--- src/rtl/uart_rx_pkg.sv ---
// uart_rx_pkg: state encoding and legal parameter ranges shared by the UART receive controller
// and its bit sampler.
package uart_rx_pkg;

  // State encoding (3 bits)
  localparam logic [2:0] ST_IDLE    = 3'd0;
  localparam logic [2:0] ST_START   = 3'd1;
  localparam logic [2:0] ST_DATA    = 3'd2;
  localparam logic [2:0] ST_PARITY  = 3'd3;
  localparam logic [2:0] ST_STOP    = 3'd4;
  localparam logic [2:0] ST_WAIT_HI = 3'd5;

  typedef enum logic [2:0] {
    IDLE    = ST_IDLE,
    START   = ST_START,
    DATA    = ST_DATA,
    PARITY  = ST_PARITY,
    STOP    = ST_STOP,
    WAIT_HI = ST_WAIT_HI
  } rx_state_e;

  // Legal parameter ranges
  localparam int DATA_W_MIN    = 5;
  localparam int DATA_W_MAX    = 9;
  localparam int STOP_BITS_MIN = 1;
  localparam int STOP_BITS_MAX = 2;

  // Oversampling must be a power of two so the edge counter wraps cleanly.
  function automatic bit legal_prescale(input int p);
    return (p == 8) || (p == 16) || (p == 32);
  endfunction

  function automatic bit legal_cfg(input int dw, input int p, input int sb);
    return (dw >= DATA_W_MIN) && (dw <= DATA_W_MAX) &&
           (sb >= STOP_BITS_MIN) && (sb <= STOP_BITS_MAX) &&
           legal_prescale(p);
  endfunction

endpackage

--- src/rtl/uart_rx_frame_ctrl_sampler.sv ---
// uart_rx_sampler: per-bit edge counter and 3-sample majority vote around the bit centre.
// bit_dec_o marks the decision cycle (bit_val_o valid), bit_end_o the last cycle of a bit.
module uart_rx_sampler
  import uart_rx_pkg::*;
#(
  parameter int PRESCALE = 8
) (
  input  logic clk,
  input  logic rst,
  input  logic clr_i,
  input  logic rx_i,
  output logic bit_val_o,
  output logic bit_dec_o,
  output logic bit_end_o
);

  localparam int CW = $clog2(PRESCALE);
  localparam logic [CW-1:0] E_S0   = CW'(PRESCALE / 2 - 1);
  localparam logic [CW-1:0] E_S1   = CW'(PRESCALE / 2);
  localparam logic [CW-1:0] E_DEC  = CW'(PRESCALE / 2 + 1);
  localparam logic [CW-1:0] E_LAST = CW'(PRESCALE - 1);

  logic [CW-1:0] edge_cnt_q, edge_cnt_d;
  logic [1:0]    smp_q, smp_d;

  // Next counter value and capture of the two early samples
  always_comb begin
    edge_cnt_d = clr_i ? '0 : ((edge_cnt_q == E_LAST) ? '0 : edge_cnt_q + 1'b1);
    smp_d      = smp_q;
    if (edge_cnt_q == E_S0) smp_d[0] = rx_i;
    if (edge_cnt_q == E_S1) smp_d[1] = rx_i;
  end

  // Counter and sample registers
  always_ff @(posedge clk or negedge rst) begin
    if (!rst) begin
      edge_cnt_q <= '0;
      smp_q      <= '0;
    end else begin
      edge_cnt_q <= edge_cnt_d;
      smp_q      <= smp_d;
    end
  end

  // Third sample is the live input in the decision cycle
  assign bit_val_o = (smp_q[0] & smp_q[1]) | (smp_q[0] & rx_i) | (smp_q[1] & rx_i);
  assign bit_dec_o = (edge_cnt_q == E_DEC);
  assign bit_end_o = (edge_cnt_q == E_LAST);

endmodule

--- src/rtl/uart_rx_frame_ctrl.sv ---
// uart_rx_frame_ctrl: UART receive frame controller (start detect, deserialise, optional
// parity, 1/2 stop bits, per-frame status pulses).
// Optional feature: define UART_RX_BREAK_DET_EN to report all-zero frames as break_det.
module uart_rx_frame_ctrl
  import uart_rx_pkg::*;
#(
  parameter int DATA_W    = 8,
  parameter int PRESCALE  = 8,
  parameter int STOP_BITS = 1
) (
  input  logic              clk,
  input  logic              rst,
  input  logic              rx_in,
  input  logic              par_en,
  input  logic              par_odd,
  output logic [DATA_W-1:0] p_data,
  output logic              data_valid,
  output logic              par_err,
  output logic              stp_err,
  output logic              strt_glitch,
  output logic              break_det,
  output logic              busy
);

  if (!legal_cfg(DATA_W, PRESCALE, STOP_BITS)) begin : g_bad_cfg
    $error("uart_rx_frame_ctrl: illegal DATA_W/PRESCALE/STOP_BITS");
  end

  localparam logic [3:0] LAST_DATA = 4'(DATA_W - 1);
  localparam logic [3:0] LAST_STOP = 4'(STOP_BITS - 1);

  rx_state_e         state_q, state_d;
  logic [DATA_W-1:0] shift_q, shift_d, p_data_q, p_data_d;
  logic [3:0]        bit_cnt_q, bit_cnt_d;
  logic              par_en_q, par_en_d, par_odd_q, par_odd_d;
  logic              perr_q, perr_d, serr_q, serr_d;
  logic              data_valid_q, data_valid_d, par_err_q, par_err_d;
  logic              stp_err_q, stp_err_d, strt_glitch_q, strt_glitch_d;
  logic              bit_val, bit_dec, bit_end, clr;
`ifdef UART_RX_BREAK_DET_EN
  logic              all_zero_q, all_zero_d, break_det_q, break_det_d;
`endif

  // Counter runs only while a frame is being received
  assign clr = (state_d == IDLE) || (state_d == WAIT_HI);

  uart_rx_sampler #(.PRESCALE(PRESCALE)) u_sampler (
    .clk       (clk),
    .rst       (rst),
    .clr_i     (clr),
    .rx_i      (rx_in),
    .bit_val_o (bit_val),
    .bit_dec_o (bit_dec),
    .bit_end_o (bit_end)
  );

  // Next-state, frame bookkeeping and status pulse generation
  always_comb begin
    state_d       = state_q;
    shift_d       = shift_q;
    p_data_d      = p_data_q;
    bit_cnt_d     = bit_cnt_q;
    par_en_d      = par_en_q;
    par_odd_d     = par_odd_q;
    perr_d        = perr_q;
    serr_d        = serr_q;
    data_valid_d  = 1'b0;
    par_err_d     = 1'b0;
    stp_err_d     = 1'b0;
    strt_glitch_d = 1'b0;
`ifdef UART_RX_BREAK_DET_EN
    all_zero_d    = all_zero_q;
    break_det_d   = 1'b0;
`endif
    case (state_q)
      IDLE: begin
        if (!rx_in) begin
          state_d   = START;
          bit_cnt_d = '0;
          par_en_d  = par_en;
          par_odd_d = par_odd;
          perr_d    = 1'b0;
          serr_d    = 1'b0;
`ifdef UART_RX_BREAK_DET_EN
          all_zero_d = 1'b1;
`endif
        end
      end
      START: begin
        if (bit_dec && bit_val) begin
          strt_glitch_d = 1'b1;
          state_d       = IDLE;
        end else if (bit_end) begin
          state_d = DATA;
        end
      end
      DATA: begin
        if (bit_dec) begin
          shift_d = {bit_val, shift_q[DATA_W-1:1]};
`ifdef UART_RX_BREAK_DET_EN
          all_zero_d = all_zero_q & ~bit_val;
`endif
        end
        if (bit_end) begin
          if (bit_cnt_q == LAST_DATA) begin
            bit_cnt_d = '0;
            state_d   = par_en_q ? PARITY : STOP;
          end else begin
            bit_cnt_d = bit_cnt_q + 4'd1;
          end
        end
      end
      PARITY: begin
        if (bit_dec) begin
          perr_d = bit_val ^ (^shift_q) ^ par_odd_q;
`ifdef UART_RX_BREAK_DET_EN
          all_zero_d = all_zero_q & ~bit_val;
`endif
        end
        if (bit_end) state_d = STOP;
      end
      STOP: begin
        if (bit_dec) begin
          serr_d = serr_q | ~bit_val;
`ifdef UART_RX_BREAK_DET_EN
          all_zero_d = all_zero_q & ~bit_val;
`endif
          // Final stop bit closes the frame at its decision point
          if (bit_cnt_q == LAST_STOP) begin
`ifdef UART_RX_BREAK_DET_EN
            if (all_zero_d) begin
              break_det_d = 1'b1;
              state_d     = WAIT_HI;
            end else
`endif
            begin
              par_err_d = perr_q;
              stp_err_d = serr_d;
              if (!perr_q && !serr_d) begin
                data_valid_d = 1'b1;
                p_data_d     = shift_q;
              end
              state_d = serr_d ? WAIT_HI : IDLE;
            end
          end
        end else if (bit_end) begin
          bit_cnt_d = bit_cnt_q + 4'd1;
        end
      end
      WAIT_HI: begin
        if (rx_in) state_d = IDLE;
      end
      default: state_d = IDLE;
    endcase
  end

  // State, datapath and registered status outputs
  always_ff @(posedge clk or negedge rst) begin
    if (!rst) begin
      state_q       <= IDLE;
      shift_q       <= '0;
      p_data_q      <= '0;
      bit_cnt_q     <= '0;
      par_en_q      <= 1'b0;
      par_odd_q     <= 1'b0;
      perr_q        <= 1'b0;
      serr_q        <= 1'b0;
      data_valid_q  <= 1'b0;
      par_err_q     <= 1'b0;
      stp_err_q     <= 1'b0;
      strt_glitch_q <= 1'b0;
`ifdef UART_RX_BREAK_DET_EN
      all_zero_q    <= 1'b0;
      break_det_q   <= 1'b0;
`endif
    end else begin
      state_q       <= state_d;
      shift_q       <= shift_d;
      p_data_q      <= p_data_d;
      bit_cnt_q     <= bit_cnt_d;
      par_en_q      <= par_en_d;
      par_odd_q     <= par_odd_d;
      perr_q        <= perr_d;
      serr_q        <= serr_d;
      data_valid_q  <= data_valid_d;
      par_err_q     <= par_err_d;
      stp_err_q     <= stp_err_d;
      strt_glitch_q <= strt_glitch_d;
`ifdef UART_RX_BREAK_DET_EN
      all_zero_q    <= all_zero_d;
      break_det_q   <= break_det_d;
`endif
    end
  end

  assign p_data      = p_data_q;
  assign data_valid  = data_valid_q;
  assign par_err     = par_err_q;
  assign stp_err     = stp_err_q;
  assign strt_glitch = strt_glitch_q;
  assign busy        = (state_q != IDLE);
`ifdef UART_RX_BREAK_DET_EN
  assign break_det   = break_det_q;
`else
  assign break_det   = 1'b0;
`endif

endmodule

--- config.mk ---
export PLATFORM = asap7
export DESIGN_NAME = uart_rx_frame_ctrl
export DESIGN_NICKNAME = d
export VERILOG_FILES = /design/src/rtl/uart_rx_pkg.sv /design/src/rtl/uart_rx_frame_ctrl_sampler.sv /design/src/rtl/uart_rx_frame_ctrl.sv
export SDC_FILE = /design/constraint.sdc
export NUM_CORES = 1
export LEC_CHECK = 0
export BUFFER_PORTS_ARGS = -buffer_cell BUFx2_ASAP7_75t_R
export CAP_MARGIN = 20
export CORE_UTILIZATION = 30
export CORNER = TC
export DETAILED_ROUTE_END_ITERATION = 6
export PLACE_DENSITY = 0.59
export REMOVE_ABC_BUFFERS = 1
export SLEW_MARGIN = 10
export SYNTH_ARGS = -nofsm -noshare
export SYNTH_HDL_FRONTEND = slang
export SYNTH_SLANG_ARGS = --single-unit
--- constraint.sdc ---
# times in ps, capacitances in fF
create_clock -name clk -period 420 [get_ports clk]
set_input_delay 21 -clock clk [delete_from_list [all_inputs] [get_ports clk]]
set_output_delay 21 -clock clk [all_outputs]
set_load 1 [all_outputs]
==> qor.txt, run 1 <==
Status: complete, no violations
Site Rows: 36
Initial DRC count: 48
Synth Cell Area: 29.2 um^2
Syn_area_per_cell: 0.145 um^2
F_max: 3200 MHz
Adder-Cell Fraction of Synth Area: 0.00899
CP max stage cell: DFFASRHQNx1
CTS Buffer Depth: 2
Num CTS Buffers: 5
WL/cell: 1.42 um
YS warnings: 1
Tightest Pin Transition: 154 ps
Delay-heaviest family, CP: simple AND/OR/NAND/NOR gates
Boundary Pins: 19
Worst slew margin: 0.518
Hold Vio Cnt, Final: 0
Main combinational cell family by area after synthesis: simple AND/OR/NAND/NOR gates
Largest net degree at the start of global routing: 37
Core footprint: 95.5 um^2
Initial Util: 0.306
Gate Count Post-Synth: 201
Most frequent cells in the layout: DFFASRHQNx1 (36), TIEHIx1 (36), INVx1 (30)
CP startpoint: state_q[0]
WS Path Type: reg2reg
Slowest stage delay, CP: 97 ps
Crit-path max FO: 11
Vias: 1,822
CP startpoint kind: flip-flop
Chip height: 11.9 um
FF-to-FF Start: state_q[0]
Wl on M2: 194 um
Chip Width: 11.9 um
Number of diodes: 0
Crit-path cells: NAND2x1 > OR5x1 > OR5x2 > AND2x2 > AOI21x1
DRT antenna net count: 0
RSZ-0062 raised after global routing: false
Number of global-route vias before repair: 1,735
CP endpoint kind: flip-flop
Area contributors post-synth: DFFASRHQNx1 (47%), AND2x2 (6.6%), AOI21x1 (6.0%), XNOR2x2 (4.9%), INVx1 (4.5%)
Reg clk slew, reported paths: 39 ps
Yosys reg bits: 36
Yosys top cell area share: 0.468
Grt ovf: 0
Crit path buffers/inverters: 0
Total Power: 0.488 mW
Area fraction in compound gates after synthesis: 0.163
Unique masters post-synth: 32
Setup Fix Bufs, Post-CTS: 0
Worst-Skew Late Latency: 56 ps
Maximum vdd ir drop: 2.93 mV
Total track usage: 0.0446
Clock Sinks: 36
CTS root buffer: BUFx2
M3 WL: 215 um
Final Setup Violations: 0
Post-synthesis simple-gate area fraction: 0.219
Synth area leader: DFFASRHQNx1
Max-cap violations: 0
Via density: 5.52
Final Max Tran Viols: 0
Detailed Routing Iterations Pass 1: 3
Setup TNS: 0 ps
Worst Path Required: 456 ps
Hold/Removal Path Class: in2async
Leakage: 24.4 nW
CTS tree: built
Area of the die: 141 um^2
XOR/XNOR share of the synthesized area: 0.0659
Seq/Total Area, Yosys: 0.468
Placed cells: 316
M4 routed WL: 42 um
Port bufs: 17
H-tree levels: 2
Final Non-Filler Cells: 330
Drt drc: 0
PwrDens: 14,100 nW/um^2
Routed Wire Length: 469 um
Final worst path period share: 0.744
First-pass GRT wire length: 798 um
Nets: 262
Fin crit period: 312 ps
Worst Path Arrival: 349 ps
Layout Area Growth over Synthesis: 18.6%
Share of cells above drive strength 1: 0.322
Clock Skew: 5.98 ps
Detail Placement HPWL: 349 um
RePlAce Congestion: 0.524
Worst hold slack: 3.18 ps
worst register-to-register path: cells and delay by family, from the launching register on:
family             cells  stage delay (ps)
and+or+nand+nor        4              186
AOI/OAI and AO/OA      1               11
DFF                    1               97
cell usage after synthesis (all sizes together):
library cell / count
AND2: 22
AND3: 7
AND4: 5
AND5: 2
AO21: 11
AO211: 2
AO221: 1
AO31: 1
AOI21: 15
BUF: 9
DFFASRHQN: 36
INV: 31
MAJ: 2
NAND2: 5
NAND3: 1
NOR2: 10
NOR3: 1
OA21: 6
OA211: 3
OAI21: 2
OR2: 2
OR3: 6
OR4: 4
OR5: 3
TIEHI: 1
TIELO: 1
XNOR2: 9
XOR2: 3
stage by stage:
| stage | util | setup slack [ps] | cell area, um^2 |
|---|---|---|---|
| detailed placement | 0.349 | 107 | 33.3 |
| finish | 0.362 | 108 | 34.6 |
| floorplan | - | 123 | 30.0 |
| CTS | 0.362 | 107 | 34.5 |
| global placement | 0.349 | 110 | 33.3 |
| global route | 0.362 | 98.6 | 34.6 |
registers in the layout (all words and copies together), names as in the netlist, 2 cells and up:
signal	count
p_data	8
shift_q	8
bit_cnt_q	4
state_q	3
u_sampler.edge_cnt_q	3
u_sampler.smp_q	2
metal layers:
layer  global-route usage  up-vias  share of wire
M3                 0.0829       78           0.46
M7                      0        -              0
M5                 0.0175        0          0.034
M6                      0        0              0
M1                      -      734              -
M4                 0.0157       19          0.090
M2                  0.104      991           0.41
what timing repair did:
action / in CTS / in global routing
endpoints found under the hold margin: 38 / 1
resized for setup: 0 / 0
hold buffers: 5 / 1
report_power, final:
group,switching (mW),internal [mW]
clock network,0.0368,0.0335
logic,0.0916,0.136
registers,0.0545,0.136
total,0.183,0.306
worst paths after layout:
check                              to  slack, ps  cells after the start
max                         p_data[4]        108                      5
min in group clk             par_en_q         14                      4
max in group asynchronous  state_q[2]        382                      2
min                         p_data[2]          3                      2
max reg2reg                 p_data[4]        108                      5
min reg2reg                 p_data[5]         60                      1
area by class of cell:
cell class / instances / area [um^2]
Timing Repair Buffer: 23 / 1.68
Tie cell: 37 / 1.62
Multi-Input combinational cell: 123 / 13.3
Clock buffer: 7 / 0.773
Clock inverter: 1 / 0.102
Fill cell: 476 / 60.9
Sequential cell: 36 / 13.6
Inverter: 31 / 1.37
Tap cell: 72 / 2.10
logic make-up (layout without fill, tap and decap cells):
| group | count (synthesis) | in the layout |
|---|---|---|
| XOR/XNOR | 12 | 12 |
| adder cells (fa/ha/maj) | 2 | 2 |
| buffers and inverters | 40 | 62 |
| AND/OR/NAND/NOR | 68 | 68 |
| flip-flops | 36 | 36 |
| AO/OA/AOI/OAI | 41 | 41 |
| other | 2 | 37 |
Note: power is estimated with default switching activity, not from simulation.
==> inputs of run 2 (changes only) <==
clock period = 310 ps   (was 420 ps; I/O delays follow)
==> run 2 against run 1 <==
Largest cell class unchanged. Design area rose by 2.7%. Via count rose by 5.3%. Sequential power rose by 24%. Setup slack got worse by 72 ps. Combinational power rose by 56%. Non-clock buffer count rose by 10. Sequential share of layout area fell by 1.1 points. Core utilization rose by 0.99 points. Flip-flop and latch count did not move. Clock power rose by 41%. Worst hold slack got worse by 0.86 ps. Global-route usage rose by 0.17 points.
==> qor.txt, run 2 (synthesis gave the netlist of run 1 again) <==
Chip Width: 11.9 um (unchanged)
Hold Vio Cnt, Final: 0 (unchanged)
Leakage: 26.1 nW (was 24.4 nW)
PwrDens: 19,400 nW/um^2 (was 14,100 nW/um^2)
Boundary Pins: 19 (unchanged)
Routed Wire Length: 492 um (was 469 um)
Site Rows: 36 (unchanged)
Number of global-route vias before repair: 1,780 (was 1,735)
Nets: 272 (was 262)
CP endpoint kind: flip-flop (unchanged)
Final Max Tran Viols: 0 (unchanged)
WL/cell: 1.45 um (was 1.42 um)
Most frequent cells in the layout: DFFASRHQNx1 (36), TIEHIx1 (36), INVx1 (30) (unchanged)
Initial DRC count: 37 (was 48)
RSZ-0062 raised after global routing: false (unchanged)
Total Power: 0.689 mW (was 0.488 mW)
CTS tree: built (unchanged)
CTS Buffer Depth: 2 (unchanged)
Port bufs: 17 (unchanged)
Worst Path Required: 343 ps (was 456 ps)
Largest net degree at the start of global routing: 37 (unchanged)
Share of cells above drive strength 1: 0.347 (was 0.322)
Chip height: 11.9 um (unchanged)
Tightest Pin Transition: 155 ps (was 154 ps)
Cts repair resizes: 0 (unchanged)
Worst slew margin: 0.516 (was 0.518)
RePlAce Congestion: 0.537 (was 0.524)
M4 routed WL: 31 um (was 42 um)
H-tree levels: 2 (unchanged)
Drt drc: 0 (unchanged)
CTS root buffer: BUFx2 (unchanged)
Area of the die: 141 um^2 (unchanged)
Hold/Removal Path Class: in2async (unchanged)
M3 WL: 238 um (was 215 um)
Worst-Skew Late Latency: 52 ps (was 56 ps)
Final worst path period share: 0.884 (was 0.744)
Reg clk slew, reported paths: 34 ps (was 39 ps)
Detailed Routing Iterations Pass 1: 3 (unchanged)
Detail Placement HPWL: 380 um (was 349 um)
Initial Util: 0.306 (unchanged)
Worst Path Arrival: 308 ps (was 349 ps)
CP startpoint kind: flip-flop (unchanged)
F_max: 3650 MHz (was 3200 MHz)
Max-cap violations: 0 (unchanged)
CTS hold repair buffers: 6 (was 5)
Grt ovf: 0 (unchanged)
Crit-path max FO: 8 (was 11)
First-pass GRT wire length: 834 um (was 798 um)
Vias: 1,919 (was 1,822)
Final Setup Violations: 0 (unchanged)
Maximum vdd ir drop: 4.50 mV (was 2.93 mV)
Layout Area Growth over Synthesis: 21.8% (was 18.6%)
Setup Fix Bufs, Post-CTS: 0 (unchanged)
Num CTS Buffers: 5 (unchanged)
Setup TNS: 0 ps (unchanged)
Total track usage: 0.0464 (was 0.0446)
Number of diodes: 0 (unchanged)
Via density: 5.64 (was 5.52)
Fin crit period: 274 ps (was 312 ps)
Status: complete, no violations (unchanged)
Core footprint: 95.5 um^2 (unchanged)
DRT antenna net count: 0 (unchanged)
WS Path Type: reg2reg (unchanged)
Clock Sinks: 36 (unchanged)
Wl on M2: 208 um (was 194 um)
Clock Skew: 5.08 ps (was 5.98 ps)
[run 2: cell count changes in the layout (fill, tap and decap cells not counted)]
cell   delta
BUFx3    +10
BUFx8     +1
INVx5     -1
[run 2: layer usage]
metal	vias to the layer above	share of wire	GRT usage
M1	754	-	-
M2	1077	0.42	0.111
M3	75	0.48	0.0896
M4	13	0.063	0.0145
M5	0	0.028	0.0123
M6	0	0	0
M7	-	0	0
[run 2: metrics by stage]
| step | area (um^2) | hold WS [ps] | util | std cells | setup slack, ps |
|---|---|---|---|---|---|
| floorplan | 30.0 | -5.66 | - | 227 | 12.6 |
| global placement | 34.2 | 40.7 | 0.358 | 326 | 39.3 |
| detailed placement | 34.2 | 40.6 | 0.358 | 326 | 39.7 |
| CTS | 35.6 | 3.55 | 0.372 | 340 | 36.9 |
| global route | 35.6 | 5.40 | 0.372 | 340 | 28.9 |
| finish | 35.6 | 2.32 | 0.372 | 340 | 35.9 |
[run 2: path summary, 6_finish.rpt]
kind / cells after the start / from / end / slack [ps]
worst max-delay path: 5 / bit_cnt_q[0] / p_data[5] / 36
worst min-delay path: 2 / rst / p_data[2] / 2
worst max register to register: 5 / bit_cnt_q[0] / p_data[5] / 36
worst min register to register: 1 / bit_cnt_q[3] / bit_cnt_q[3] / 62
max in group asynchronous: 2 / rst / par_en_q / 275
min in group clk: 4 / par_en / par_en_q / 13
[run 2: area by class of cell]
| cell class | count | area (um^2) |
|---|---|---|
| fillers | 491 | 60.0 |
| multi-input cells | 123 | 13.3 |
| well taps | 72 | 2.10 |
| inverters | 31 | 1.37 |
| flip-flops and latches | 36 | 13.6 |
| repair buffers | 33 | 2.55 |
| clock buffers | 8 | 0.948 |
| tie cells | 37 | 1.62 |
[run 2: power by group]
part | internal [mW] | leakage [nW] | switching [mW]
clock network | 0.0541 | 1.19 | 0.0449
registers | 0.184 | 6.35 | 0.0509
logic | 0.201 | 18.5 | 0.154
[run 2: critical path, stage by stage (launching register included)]
cell	delay, ps
DFFASRHQNx1	80
AND4x1	43
INVx1	19
OR5x2	70
AND2x2	29
AOI21x1	12
==> inputs of run 3 (changes only) <==
PLACE_DENSITY = 0.6   (was 0.59)
clock period = 225 ps   (was 310 ps; I/O delays follow)
==> run 3 against run 2 <==
The run now ends with negative setup slack unresolved. Clock power increased by 30%. Cell count up 12%. Non-clock buffer count is 41 higher. Core utilization is 4.3 points higher. Largest cell class unchanged. Highest routed layer unchanged. Combinational power grew 86%. Register-to-register slack lost 75 ps. Critical endpoint is now u_sampler.edge_cnt_q[2]. Global-route usage up 0.32 points. Count of clock-buffer cells in the layout decreased by 1. Die area did not move. Design area increased by 12%. Setup slack worse by 75 ps. Critical path depth is 1 higher.
==> qor.txt, run 3 (synthesis gave the netlist of run 1 again) <==
Largest net degree at the start of global routing: 22 (was 37)
WS Path Type: reg2reg (unchanged)
Initial Util: 0.306 (unchanged)
Hold Startpoint: par_en
Via density: 5.46 (was 5.64)
Crit-path max FO: 4 (was 8)
Port bufs: 17 (unchanged)
WL/cell: 1.39 um (was 1.45 um)
Setup TNS: -791 ps (was 0 ps)
Layout Area Growth over Synthesis: 36.1% (was 21.8%)
Site Rows: 36 (unchanged)
CTS Buffer Depth: 2 (unchanged)
Reg clk slew, reported paths: 35 ps (was 34 ps)
RSZ-0062 raised after global routing: true (was false)
CTS root buffer: BUFx2 (unchanged)
CP startpoint: u_sampler.edge_cnt_q[0] (was bit_cnt_q[0])
Share of cells above drive strength 1: 0.450 (was 0.347)
RePlAce Congestion: 0.577 (was 0.537)
Final worst path period share: 1.18 (was 0.884)
Placed instance area: 37.0 um^2 (was 34.2 um^2)
Max-cap violations: 0 (unchanged)
Hold/Removal Path Class: in2reg (was in2async)
FF-to-FF Start: u_sampler.edge_cnt_q[0] (was bit_cnt_q[0])
Final Non-Filler Cells: 381 (was 340)
Worst Path Arrival: 304 ps (was 308 ps)
Maximum vdd ir drop: 5.62 mV (was 4.50 mV)
Hold EP: par_en_q
Worst Hold Depth: 4
Final Setup Violations: 27 (was 0)
Number of global-route vias before repair: 1,983 (was 1,780)
M4 Resource Use GR: 0.0128 (was 0.0145)
Boundary Pins: 19 (unchanged)
Hold Vio Cnt, Final: 0 (unchanged)
Nets: 313 (was 272)
DRT antenna net count: 0 (unchanged)
CTS tree: built (unchanged)
Reg2Reg Capture Point: u_sampler.edge_cnt_q[2] (was p_data[5])
Detailed Routing Iterations Pass 1: 3 (unchanged)
Clock Sinks: 36 (unchanged)
Commonest non-fill, non-tap cell in the layout: BUFx3
Status: complete, but fails checks (was complete, no violations)
Tightest Pin Transition: 98.1 ps (was 155 ps)
CP endpoint kind: flip-flop (unchanged)
Total track usage: 0.0496 (was 0.0464)
Fin crit period: 265 ps (was 274 ps)
F_max: 3780 MHz (was 3650 MHz)
M2 usage: 0.108 (was 0.111)
Leakage: 33.1 nW (was 26.1 nW)
Chip Width: 11.9 um (unchanged)
Number of diodes: 0 (unchanged)
First-pass GRT wire length: 883 um (was 834 um)
Chip height: 11.9 um (unchanged)
Final Max Tran Viols: 0 (unchanged)
Most frequent cells in the layout: BUFx3 (44), DFFASRHQNx1 (36), TIEHIx1 (36) (was DFFASRHQNx1 (36), TIEHIx1 (36), INVx1 (30))
H-tree levels: 2 (unchanged)
Final instance area: 39.7 um^2 (was 35.6 um^2)
R2R depth: 6 (was 5)
Setup WS post-layout: -39.5 ps (was 35.9 ps)
Worst slew margin: 0.693 (was 0.516)
Core footprint: 95.5 um^2 (unchanged)
Area of the die: 141 um^2 (unchanged)
Num CTS Buffers: 5 (unchanged)
Violated checks: negative setup slack
Initial DRC count: 56 (was 37)
Worst-Skew Late Latency: 53 ps (was 52 ps)
CP startpoint kind: flip-flop (unchanged)
Placed cells: 356 (was 326)
Routed Wire Length: 531 um (was 492 um)
Flop2flop setup slack: -40 ps (was 36 ps)
Detail Placement HPWL: 405 um (was 380 um)
M3 Track Usage GR: 0.101 (was 0.0896)
Worst Path Required: 265 ps (was 343 ps)
Clock Skew: 5.01 ps (was 5.08 ps)
Vias: 2,080 (was 1,919)
Total Power: 1.08 mW (was 0.689 mW)
Grt ovf: 0 (unchanged)
Drt drc: 0 (unchanged)
PwrDens: 27,300 nW/um^2 (was 19,400 nW/um^2)
GRT busiest layer: M2 (unchanged)
run 3: cell count changes in the layout (fill, tap and decap cells not counted), moves of 2 or more:
cell	before	now
INVx1	30	27
AND2x4	0	4
INVx2	1	3
BUFx2	28	30
BUFx6f	0	5
AND2x2	22	18
BUFx3	10	44
run 3: per-stage QoR:
stage	hold WS, ps	utilization	setup WS, ps
2_1_floorplan	-9.91	-	-72.4
3_3_place_gp	37.5	0.387	-35.9
3_5_place_dp	36.5	0.387	-40.3
4_1_cts	4.15	0.410	-40.1
5_1_grt	1.96	0.416	-44.7
6_report	5.61	0.416	-39.5
run 3: repair_timing:
action | in CTS | in global routing
hold endpoints to repair | 39 | 0
setup buffers | 5 | 3
cloned | 0 | 0
setup endpoints to repair | 29 | 32
pin swaps | 13 | 18
hold buffers | 9 | 0
resized for setup | 6 | 9
run 3: area by class of cell:
type / count / area (um^2)
Tap cell: 72 / 2.10
Multi-Input combinational cell: 123 / 13.6
Tie cell: 37 / 1.62
Timing Repair Buffer: 74 / 6.40
Sequential cell: 36 / 13.6
Fill cell: 474 / 55.8
Clock inverter: 1 / 0.102
Inverter: 31 / 1.44
Clock buffer: 7 / 0.773
run 3: critical path: stages, from the launching register on:
cell and delay (ps):
DFFASRHQNx1 72, BUFx3 30, OR3x1 34, OR3x1 30, AO21x1 26, NAND3x1 25, OA211x2 34
run 3: worst max-delay path by stage:
stage | endpoint | slack, ps | cells past startpoint
2_1_floorplan | p_data[0] | -72 | 5
3_3_place_gp | p_data[5] | -36 | 4
3_5_place_dp | p_data[4] | -40 | 5
4_1_cts | u_sampler.edge_cnt_q[1] | -40 | 6
5_1_grt | u_sampler.edge_cnt_q[0] | -45 | 6
6_report | u_sampler.edge_cnt_q[2] | -40 | 6
run 3: per-layer routing:
layer,wire [um],share of wire
M4,40,0.075
M2,205,0.39
M6,0,0
M7,0,0
M5,22,0.041
M3,262,0.49
run 3: report_power, final:
group          internal, mW  switching [mW]
Clock                0.0625          0.0660
Sequential            0.253          0.0420
Combinational         0.386           0.273
Total                 0.702           0.381
